<file path="config.mk">
export PLATFORM = ihp-sg13g2
export DESIGN_NAME = my_stream_fifo
export DESIGN_NICKNAME = d
export VERILOG_FILES = /design/src/rtl/my_stream_fifo.sv
export SDC_FILE = /design/constraint.sdc
export NUM_CORES = 1
export LEC_CHECK = 0
export BUFFER_PORTS_ARGS = -buffer_cell sg13g2_buf_4
export CORE_UTILIZATION = 63
export DETAILED_ROUTE_END_ITERATION = 10
export PLACE_DENSITY = 0.81
export SYNTH_ARGS = -nofsm -noshare
export SYNTH_HDL_FRONTEND = slang
export SYNTH_SLANG_ARGS = --single-unit
</file>
<file path="constraint.sdc">
create_clock -name clk -period 2 [get_ports clk]
set_input_delay 0.1 -clock clk [delete_from_list [all_inputs] [get_ports clk]]
set_output_delay 0.1 -clock clk [all_outputs]
set_load 0.02 [all_outputs]
</file>
<file path="src/rtl/my_stream_fifo.sv">
// Purpose : valid/ready streaming FIFO, DEPTH x DATA_WIDTH register array, in-order delivery.
// Latency : 1 cycle write-to-read; out_data is a combinational read of the head entry.
// Backpressure: in_ready = !full (a pop cannot make room for a push in the same cycle);
//               out_valid = !empty. Status flags decode only from the registered count.
//
// Ports:
//   clk, rst                  clock, synchronous active-high reset
//   in_valid/in_ready/in_data upstream channel
//   out_valid/out_ready/out_data downstream channel (head word)
//   count, full, empty, almost_full  occupancy status (registered-derived)
//   max_count                 peak occupancy since reset; only with MY_STREAM_FIFO_STATS_EN
//
// Optional feature macro: MY_STREAM_FIFO_STATS_EN
module my_stream_fifo #(
    parameter int DATA_WIDTH = 8,
    parameter int DEPTH      = 16,
    parameter int AFULL_TH   = 12
) (
    input  logic                    clk,
    input  logic                    rst,
    input  logic                    in_valid,
    output logic                    in_ready,
    input  logic [DATA_WIDTH-1:0]   in_data,
    output logic                    out_valid,
    input  logic                    out_ready,
    output logic [DATA_WIDTH-1:0]   out_data,
    output logic [$clog2(DEPTH):0]  count,
    output logic                    full,
    output logic                    empty,
`ifdef MY_STREAM_FIFO_STATS_EN
    output logic                    almost_full,
    output logic [$clog2(DEPTH):0]  max_count
`else
    output logic                    almost_full
`endif
);

    localparam int AW = $clog2(DEPTH);
    localparam int CW = AW + 1;
    localparam logic [CW-1:0] DEPTH_C = CW'(DEPTH);
    localparam logic [CW-1:0] AFULL_C = CW'(AFULL_TH);

    logic [DATA_WIDTH-1:0] mem_q [DEPTH];
    logic [AW-1:0]         wr_ptr_q, wr_ptr_d;
    logic [AW-1:0]         rd_ptr_q, rd_ptr_d;
    logic [CW-1:0]         count_q,  count_d;
    logic                  push;
    logic                  pop;

    // Flags come only from the registered count, so no input reaches an output combinationally.
    assign full        = (count_q == DEPTH_C);
    assign empty       = (count_q == '0);
    assign almost_full = (count_q >= AFULL_C);
    assign count       = count_q;

    assign in_ready  = !full;
    assign out_valid = !empty;
    assign out_data  = mem_q[rd_ptr_q];

    // A handshake during the reset cycle must leave no trace, including in memory.
    assign push = in_valid  && in_ready  && !rst;
    assign pop  = out_valid && out_ready && !rst;

    always_comb begin
        wr_ptr_d = wr_ptr_q;
        rd_ptr_d = rd_ptr_q;
        count_d  = count_q;
        if (rst) begin
            wr_ptr_d = '0;
            rd_ptr_d = '0;
            count_d  = '0;
        end else begin
            // Pointers are exactly AW bits wide, so DEPTH-1 -> 0 wraps for free.
            if (push) wr_ptr_d = wr_ptr_q + 1'b1;
            if (pop)  rd_ptr_d = rd_ptr_q + 1'b1;
            // The handshake rules keep count within 0..DEPTH; no clamping needed.
            case ({push, pop})
                2'b10:   count_d = count_q + 1'b1;
                2'b01:   count_d = count_q - 1'b1;
                default: count_d = count_q;
            endcase
        end
    end

    always_ff @(posedge clk) begin
        wr_ptr_q <= wr_ptr_d;
        rd_ptr_q <= rd_ptr_d;
        count_q  <= count_d;
    end

    // Storage is intentionally not reset; stale entries are unobservable behind out_valid.
    always_ff @(posedge clk) begin
        if (push) mem_q[wr_ptr_q] <= in_data;
    end

`ifdef MY_STREAM_FIFO_STATS_EN
    logic [CW-1:0] max_count_q, max_count_d;

    // Tracks against the next count so the peak is visible right after the edge that reaches it.
    always_comb begin
        max_count_d = max_count_q;
        if (rst)                       max_count_d = '0;
        else if (count_d > max_count_q) max_count_d = count_d;
    end

    always_ff @(posedge clk) begin
        max_count_q <= max_count_d;
    end

    assign max_count = max_count_q;
`endif

endmodule

</file>
After elaboration in Yosys (flattened, before gate mapping)
Memories as Yosys holds them, arrays and structs flattened. A register that Yosys moved wholly into a read port is not among the register bits.
Cells that the tools add are included.
{"block": "totals", "register_bits": 13, "ramBits": 128, "n_memories": 1, "elab_cells": 26, "inputBits": 12}
{"block": "classes", "n_reduce_logical": 9, "n_addsub": 4, "n_eq_ne": 3, "n_mux": 5, "magnitude_cmp": 1}
{"name": "mem_q", "depth": 16, "width": 8, "read_ports": 1, "rd_clocked_by_memory_dff": 1, "wr": 1, "line_no": "43", "rtl": "logic [DATA_WIDTH-1:0] mem_q [DEPTH];"}
{"cell": "one-hot mux 5 bit (2 select lines)", "n": 1}
{"cell": "adder 4 x 1 -> 4 bit (second input constant)", "n": 2}
{"cell": "2-to-1 mux 4 bit", "n": 2}
{"cell": "adder 5 x 1 -> 5 bit (second input constant)", "n": 1}
{"cell": "equality test 5 bit (second input constant)", "n": 1}
{"cell": "greater-or-equal comparator 5 x 4 -> 1 bit (second input constant)", "n": 1}
{"cell": "logical NOT 5 bit", "n": 1}
{"cell": "subtractor 5 x 1 -> 5 bit (second input constant)", "n": 1}
{"cell": "logical AND 1 bit", "n": 4}
{"cell": "logical NOT 1 bit", "n": 3}
{"cell": "equality test 2 x 1 -> 1 bit (second input constant)", "n": 1}
{"cell": "equality test 2 bit (second input constant)", "n": 1}
{"cell": "2-to-1 mux 1 bit", "n": 2}
{"cell": "nonzero test 2 bit", "n": 1}

Depth between registers and ports, before layout
Gate-level depths: netlist of the first run.
{"block": "depth", "depth_word": 6, "depth_mapped": 8}

Worst setup path before layout of the first run
OpenSTA, ideal clock, no wires.
{"block": "synth_path", "path_kind": "reg2reg", "from": "register count_q[0] (netlist: count[0])", "to": "memory mem_q[8][0]", "path_buffers": 4, "t_arrival_ns": 1.157, "path_stages_with_launch": 9, "setup_ns": 0.122, "required_time_ns": 1.878, "slack_ns": 0.721, "path_cell_list": "dfrbpq_1 > buf_16 > or4_2 > buf_2 > o21ai_1 > buf_2 > nor4_1 > buf_4 > mux2_1"}
{"block": "synth_via", "elab_chain_len": 6}
{"element": "from (decl)", "line_no": "46", "rtl": "logic [CW-1:0] count_q, count_d;"}
{"element": "from (signal assigned)", "line_no": "88", "rtl": "count_q <= count_d;"}
{"element": "equality test 5 bit", "line_no": "51", "rtl": "assign full = (count_q == DEPTH_C);"}
{"element": "logical NOT 1 bit", "line_no": "56", "rtl": "assign in_ready = !full;"}
{"element": "logical AND 1 bit (2 in a row)", "line_no": "61", "rtl": "assign push = in_valid && in_ready && !rst;"}
{"element": "2-to-1 mux 1 bit", "line_no": "93", "rtl": "if (push) mem_q[wr_ptr_q] <= in_data;"}
{"element": "2-to-1 mux 1 bit (not written as such)", "line_no": "93"}
{"element": "to (decl)", "line_no": "43"}
Every way passes these cells.

Final worst setup path of the first run
{"block": "layout_path", "from": "register count_q[2] (netlist: count[2])", "to": "memory mem_q[5][1]"}
The elaborated chain is that of the path after synthesis.

==> results of run 1 <==
-- worst max-delay path: cells and delay by family (launching register included) --
| kind | cells | cell delay [ns] |
|---|---|---|
| simple gates | 2 | 0.72 |
| buf+inv | 2 | 0.34 |
| compound gates | 1 | 0.17 |
| flops | 1 | 0.18 |
| mux | 1 | 0.27 |
-- Yosys cell counts, types with 8 or more instances --
cell type        n  share of area [%]
a21oi_1          8               0.56
a22oi_1         16                1.3
buf_1           10               0.56
buf_4           17                1.9
buf_8           14                2.6
dfrbpq_1       145                 55
dlygate4sd2_1    8               0.90
inv_1           11               0.47
mux2_1         132                 19
mux4_1          32                9.5
nand2_1         15               0.85
nand3_1         10               0.71
nor2_1          17               0.96
nor2b_1          9               0.63
o21ai_1          9               0.63
-- final cells by class --
type	instances	area (um2)	area share, %
flip-flops and latches	145	7103	45.86
tie cells	145	1052	6.795
clock buffers	49	1504	9.712
inverters	11	59.88	0.3866
multi-input cells	286	4814	31.08
repair buffers	78	872.7	5.635
clock inverters	15	81.65	0.5272
-- placed cells by master (no fill, tap or decap), drive strengths merged, types with 2 or more instances in the layout --
master / instances
a21oi: 9
a22oi: 16
and2: 2
and3: 5
and4: 2
buf: 121
dfrbpq: 145
dlygate4sd3: 6
inv: 26
mux2: 132
mux4: 32
nand2: 15
nand3: 10
nand3b: 2
nand4: 2
nor2: 17
nor2b: 9
nor3: 7
nor4: 4
o21ai: 9
or3: 3
tiehi: 145
xnor2: 5
-- through the flow --
step / std cells / setup WS [ns]
5_1_grt: 729 / 0.02562
3_3_place_gp: 658 / 0.1712
4_1_cts: 728 / 0.1128
2_1_floorplan: 644 / 0.7206
6_report: 729 / 0.1820
3_5_place_dp: 658 / 0.1417
-- logic make-up (layout without fill, tap and decap cells) --
group                     Yosys count  count (layout)
muxes                             164             164
DFF                               145             145
and+or+nand+nor                    81              81
buffers and inverters              68             153
AOI/OAI and AO/OA                  36              36
xor gates and xnor gates            5               5
other                               1             145
-- state kept, by name, indices dropped and copies added (netlist names), named ones only --
register	count
count	5
rd_ptr_q	4
wr_ptr_q	4
mem_q	128
-- how the worst max path moves through the flow --
stage	start	to	slack, ns	cells past startpoint
after floorplan	count[0]	mem_q[8][0]	0.72	8
after global placement	count[2]	mem_q[7][6]	0.17	6
after detailed placement	count[2]	mem_q[7][3]	0.14	6
after CTS	count[2]	mem_q[7][3]	0.11	6
after global routing	count[2]	mem_q[5][2]	0.03	6
final	count[2]	mem_q[5][1]	0.18	6
-- metal layers --
metal | track usage, % | part of all wire (%) | vias to the layer above
Metal1 | - | - | 2257
Metal2 | 23.83 | 54 | 2086
Metal3 | 14.93 | 44 | 79
Metal4 | 0 | 2.1 | 0
Metal5 | 0 | 0 | -
-- what timing repair did --
item | in CTS | in global routing
endpoints found under the setup margin | 0 | 7
setup buffers | 0 | 1
endpoints found under the hold margin | 11 | 0
hold buffers | 6 | 0
-- power by group through the flow --
stage,combinational (mW),sequential (mW),clock (mW)
after floorplan,0.733,4.33,0
after global placement,0.924,4.35,0
after detailed placement,0.937,4.36,0
after CTS,0.952,4.33,3.44
after global routing,1.02,4.34,3.58
final,0.949,4.33,3.42
==> results_dict.tcl, run 1 <==
set metrics [dict create \
    status "finished with violations" \
    violations "fanout limit" \
    fp.dieH_um 177.9 \
    grt-ovfl-total 0 \
    p_sw_mw 1.539 \
    timing.rr.start "count[2]" \
    synth-seq-cells 145 \
    clock.fmax_mhz 550.1 \
    grt_max_degree 17 \
    hp-start "out_ready" \
    htreeDepth 5 \
    fin_tns_setup_ns 0 \
    slowest_stage "nand3_1" \
    stdcell_area_mm2 0.01549 \
    maxSlewHeadroom_pct 55.72 \
    wl_per_cell_um 29.12 \
    power.total_mw 8.693 \
    first_pass_iters 4 \
    synthMuxAreaShare_pct 28.11 \
    worstSetupStartpointType "flip-flop" \
    drv_fanout 1 \
    core_area_mm2 0.01994 \
    crit_chain "buf_1, nor4_2, a21oi_2, buf_1, nand3_1, mux2_1" \
    synth_seq_area_share_pct 55.24 \
    p_leak_nw 406.2 \
    metal4WireLength_um 454 \
    crit_type "flip-flop to flip-flop" \
    syn_avg_cell_area_um2 25.72 \
    area_delta_synth_final_pct 20.45 \
    numCtsBuffers 49 \
    ios 30 \
    worstPathArrival_ns 2.06 \
    cp.required_ns 2.24 \
    holdPathStages 4 \
    netSwitchingFraction_pct 17.70 \
    ctsResizeCount 0 \
    die_area_mm2 0.03164 \
    hold_class "input port to flip-flop" \
    p_seq_share_pct 49.8 \
    syn-cell-area_mm2 0.01286 \
    die_w_um 177.9 \
    crit_path_max_incr_delay_ns 0.61 \
    clock_sinks 145 \
    start_util_pct 64.49 \
    gp_congestion 0.4959 \
    power_density_mw_per_mm2 561.3 \
    yosysWarnings 1 \
    synth-xor-area-share_pct 0.5644 \
    fin_crit_ns 1.818 \
    finalHoldViolCount 0 \
    rr_worst_depth 6 \
    fin_crit_sh_pct 90.90 \
    yosysUniqueCellTypes 34 \
    fin_nets 728 \
    ant_nets 0 \
    drv_cap 0 \
    tightest_slew_ns 1.110 \
    rows 37 \
    nFillCells 708 \
    synthSimpleGateAreaFrac_pct 5.884 \
    cp_max_fo 8 \
    p_clk_share_pct 39.3 \
    num_antenna_cells 0 \
    crit_top_cell "buf_1" \
    cts_tree "built" \
    cp-end-kind "flip-flop" \
    tapCellCount 0 \
    wl_um 21230 \
    routed_via_density 6.066 \
    dp_hpwl_um 14960 \
    r2r_end "mem_q[5][1]" \
    synth_compound_area_share_pct 2.874 \
    rsz0062_at_grt "false" \
    synth_ff_type "dfrbpq_1" \
    fin_skew_ns 0.009122 \
    power_frac_comb_pct 10.9 \
    clkLatencyLatePin_ns 0.37 \
    drt_iter0_markers 251 \
    vdd_ir_drop_max_uv 7198 \
    internal-power_mw 7.154 \
    holdWs_ns 0.09832 \
    slew_viol_final 0 \
    ctsRootBufferMaster "buf_8" \
    cts_buffer_depth 3 \
    setup_violations 0 \
    clk_pin_slew_worst_paths_ns 0.02 \
    metal3_length_um 9243 \
    r2r_setup_slack_ns 0.18 \
    grt_pass1_vias 4744 \
    grt_pass1_wl_um 33620 \
    metal2_length_um 11530 \
    port_buffers 29 \
    vias 4422 \
    fin_util_pct 77.68 \
    holdPathEnd "count[0]" \
    dpl-instance-area_mm2 0.01379 \
    synth_cells 500 \
    synth_comb_area_leader "multiplexers" \
    antenna_found_initial 0 \
    drc_errors 0 \
    drive_above_1_share_pct 12.62 \
    grt_usage_pct 9.460 \
]
(Power assumes the default switching activity.)
==> run 2: changes to the inputs <==
Settings changed: CORE_MARGIN set to 24, CTS_BUF_LIST set to sg13g2_buf_4.
==> results_dict.tcl, run 2 (same netlist as run 1, synthesis figures left out) <==
set metrics [dict create \
    clkLatencyLatePin_ns 0.39 \
    status "finished with violations" \
    cts_tree "built" \
    slew_viol_final 0 \
    grt-ovfl-total 0 \
    dp_hpwl_um 14360 \
    core_area_mm2 0.01994 \
    ios 30 \
    cp.required_ns 2.26 \
    setup_violations 0 \
    clock_sinks 145 \
    numCtsBuffers 49 \
    grt_usage_pct 7.861 \
    rsz0062_at_grt "false" \
    rows 37 \
    fin_skew_ns 0.01100 \
    drt_iter0_markers 216 \
    layout_common_cells "dfrbpq_1, tiehi, mux2_1" \
    tapCellCount 0 \
    port_buffers 29 \
    grt_pass1_vias 4683 \
    antenna_found_initial 0 \
    fin_nets 725 \
    holdWs_ns 0.06301 \
    clk_pin_slew_worst_paths_ns 0.04 \
    wl_um 20420 \
    hold_class "input port to flip-flop" \
    power.total_mw 6.947 \
    stdcell_area_mm2 0.01469 \
    htreeDepth 5 \
    vias 4277 \
    dp_worst_setup_slack_ns 0.04525 \
    worstPathArrival_ns 2.10 \
    p_leak_nw 415.1 \
    vdd_ir_drop_max_uv 4041 \
    clock.fmax_mhz 544.1 \
    ctsRootBufferMaster "buf_4" \
    start_util_pct 64.49 \
    dpl-instance-area_mm2 0.01375 \
    finalHoldViolCount 0 \
    drive_above_1_share_pct 12.40 \
    nFillCells 825 \
    ant_nets 0 \
    setup_ws_ns 0.1620 \
    gp_congestion 0.4988 \
    die_area_mm2 0.03643 \
    drv_cap 0 \
    power_density_mw_per_mm2 472.8 \
    top_register "mem_q" \
    worstSetupStartpointType "flip-flop" \
    largest_reg_flops 128 \
    grt_pass1_wl_um 32250 \
    cp-end-kind "flip-flop" \
    fp.dieH_um 190.9 \
    cts_buffer_depth 3 \
    die_w_um 190.9 \
    violations "fanout limit" \
    num_antenna_cells 0 \
    tightest_slew_ns 1.032 \
    maxSlewHeadroom_pct 58.86 \
    drc_errors 0 \
    first_pass_iters 4 \
    fin_tns_setup_ns 0 \
    grt_max_degree 17 \
    wl_per_cell_um 28.12 \
    cp_max_fo 8 \
    routed_via_density 5.891 \
    fin_crit_sh_pct 91.90 \
    fin_crit_ns 1.838 \
    crit_type "flip-flop to flip-flop" \
    cts_setup_buffers 0 \
    drv_fanout 1 \
    area_delta_synth_final_pct 14.28 \
]
[run 2: metal layers]
| metal | track usage [%] | routed length, um |
|---|---|---|
| Metal2 | 19.56 | 10800 |
| Metal3 | 12.63 | 9181 |
| Metal4 | 0 | 435 |
| Metal5 | 0 | 0 |
[run 2: cell type report]
class	count	area [um2]	area share [%]
multi-input cells	286	4835	32.91
repair buffers	75	851.0	5.791
clock inverters	15	81.65	0.5556
tie cells	145	1052	7.161
inverters	11	59.88	0.4075
clock buffers	49	711.2	4.840
flip-flops and latches	145	7103	48.34
[run 2: timing repair]
action                     in CTS  in global routing
hold endpoints to repair       20                  0
setup endpoints to repair       0                 16
hold buffers                    8                  0
gates resized for setup         0                  2
[run 2: worst paths after layout]
check                                  from  slack (ns)  depth (start not counted)            to
worst max-delay path               count[0]        0.16                          4  mem_q[11][0]
worst min-delay path              out_ready        0.06                          5   rd_ptr_q[0]
worst max register to register     count[0]        0.16                          4  mem_q[11][0]
worst min register to register  mem_q[5][5]        0.32                          1   mem_q[5][5]
[run 2: power breakdown]
part           switching, mW  internal, mW
logic                  0.430         0.527
registers             0.0867          4.22
clock network          0.768         0.916
[run 2: metrics by stage]
| step | util [%] | std cells |
|---|---|---|
| 2_1_floorplan | - | 644 |
| 3_3_place_gp | 68.96 | 654 |
| 3_5_place_dp | 68.96 | 654 |
| 4_1_cts | 73.59 | 726 |
| 5_1_grt | 73.70 | 726 |
| 6_report | 73.70 | 726 |
[run 2: worst max-delay path: stages, from the launching register on]
cell      delay (ns)
dfrbpq_1        0.24
or4_2           0.17
o21ai_1         0.15
nor3_1          0.83
mux2_1          0.32
==> run 3: changes to the inputs <==
Settings changed: CORE_UTILIZATION 63 to 61, PLACE_DENSITY 0.81 to 0.78.
Clock period 2 ns to 2.3 ns, I/O delays scaled along.
==> results_dict.tcl, run 3 (same netlist as run 1, synthesis figures left out) <==
set metrics [dict create \
    die_w_um 193.2 \
    fin_cells 727 \
    cp_top_family "simple AND/OR/NAND/NOR gates" \
    wl_um 20670 \
    cp-end-kind "flip-flop" \
    drv_fanout 1 \
    fin_util_pct 72.28 \
    maxSlewHeadroom_pct 68.41 \
    hp-start "out_ready" \
    grt_usage_pct 7.632 \
    dp_hpwl_um 14800 \
    vias 4326 \
    multiInputGateArea_mm2 0.004814 \
    dp_worst_setup_slack_ns 0.2880 \
    rr_worst_depth 7 \
    cts_buffer_depth 3 \
    die_area_mm2 0.03732 \
    rsz0062_at_grt "false" \
    finalHoldViolCount 0 \
    timing.rr.start "count[2]" \
    wl_per_cell_um 28.43 \
    start_util_pct 63.42 \
    first_pass_iters 4 \
    p_leak_nw 447.7 \
    critPathBufInv 3 \
    power_density_mw_per_mm2 412.6 \
    holdPathStages 4 \
    violations "fanout limit" \
    port_buffers 29 \
    slowest_stage "nand4_1" \
    clkLatencyLatePin_ns 0.40 \
    dp_cells 656 \
    hold_buffers 7 \
    r2r_setup_slack_ns 0.28 \
    fin_nets 726 \
    gp_congestion 0.4945 \
    hold_class "input port to flip-flop" \
    grt-ovfl-total 0 \
    ant_nets 0 \
    cp_max_fo 8 \
    area_delta_synth_final_pct 13.97 \
    crit_chain "buf_1, nor4_2, a21oi_2, buf_1, buf_1, nand4_1, mux2_1" \
    cts_tree "built" \
    top_register "mem_q" \
    stdcell_area_mm2 0.01465 \
    fin_crit_sh_pct 87.72 \
    fin_skew_ns 0.01330 \
    holdPathEnd "count[0]" \
    holdWs_ns 0.06325 \
    ios 30 \
    num_antenna_cells 0 \
    setup_ws_ns 0.2824 \
    worstPathArrival_ns 2.29 \
    core_area_mm2 0.02027 \
    drive_above_1_share_pct 11.97 \
    grt_pass1_vias 4719 \
    drc_errors 0 \
    grt_max_degree 17 \
    antenna_found_initial 0 \
    routed_via_density 5.950 \
    crit_path_max_incr_delay_ns 0.67 \
    drt_iter0_markers 252 \
    tapCellCount 0 \
    power.total_mw 6.046 \
    worstSetupStartpointType "flip-flop" \
    r2r_end "mem_q[7][3]" \
    rows 37 \
    nFillCells 796 \
    cts_setup_buffers 0 \
    crit_top_cell "buf_1" \
    slew_viol_final 0 \
    htreeDepth 5 \
    clock_sinks 145 \
    fp.dieH_um 193.2 \
    layout_common_cells "dfrbpq_1, tiehi, mux2_1" \
    numCtsBuffers 49 \
    ctsRootBufferMaster "buf_4" \
    drv_cap 0 \
    dpl-instance-area_mm2 0.01375 \
    crit_type "flip-flop to flip-flop" \
    cp.required_ns 2.57 \
    fin_crit_ns 2.018 \
    grt_pass1_wl_um 32350 \
    clock.fmax_mhz 495.6 \
    largest_reg_flops 128 \
    fin_tns_setup_ns 0 \
    setup_violations 0 \
    ctsResizeCount 0 \
    status "finished with violations" \
    tightest_slew_ns 0.7921 \
    seqCellArea_mm2 0.007103 \
    vdd_ir_drop_max_uv 8328 \
    clk_pin_slew_worst_paths_ns 0.04 \
]
## run 3: cell types whose count changed in the layout (fill, tap and decap cells not counted), sizes merged
cell	before	now
buf	116	118
dlygate4sd3	8	7
## run 3: worst min-delay path: cells and delay by family
family / cells / cell delay, ns
compound gates: 2 / 0.15
xor+xnor: 1 / 0.08
buf+inv: 1 / 0.08
## run 3: how the worst max path moves through the flow
stage	slack [ns]	startpoint	endpoint	cells past startpoint
6_report	0.28	count[2]	mem_q[7][3]	7
2_1_floorplan	1.02	count[0]	mem_q[8][0]	8
3_5_place_dp	0.29	count[2]	mem_q[7][3]	7
3_3_place_gp	0.34	count[2]	mem_q[7][6]	7
4_1_cts	0.28	count[2]	mem_q[7][3]	7
5_1_grt	0.07	count[2]	mem_q[7][3]	7
## run 3: area by class of cell
class / instances / area share (%)
repair buffers: 76 / 5.683
flip-flops and latches: 145 / 48.47
clock inverters: 15 / 0.5571
tie cells: 145 / 7.181
inverters: 11 / 0.4086
multi-input cells: 286 / 32.85
clock buffers: 49 / 4.853
## run 3: per-layer routing
layer   up-vias  wire (um)  GRT usage (%)
Metal5        -         21              0
Metal4        2        554         0.1203
Metal3       80       9154          12.18
Metal2     1995      10940          18.97
Metal1     2249          -              -
## run 3: power by group
part / internal, mW / switching, mW
Clock: 0.797 / 0.681
Sequential: 3.67 / 0.0848
Combinational: 0.456 / 0.359
Total: 4.92 / 1.12
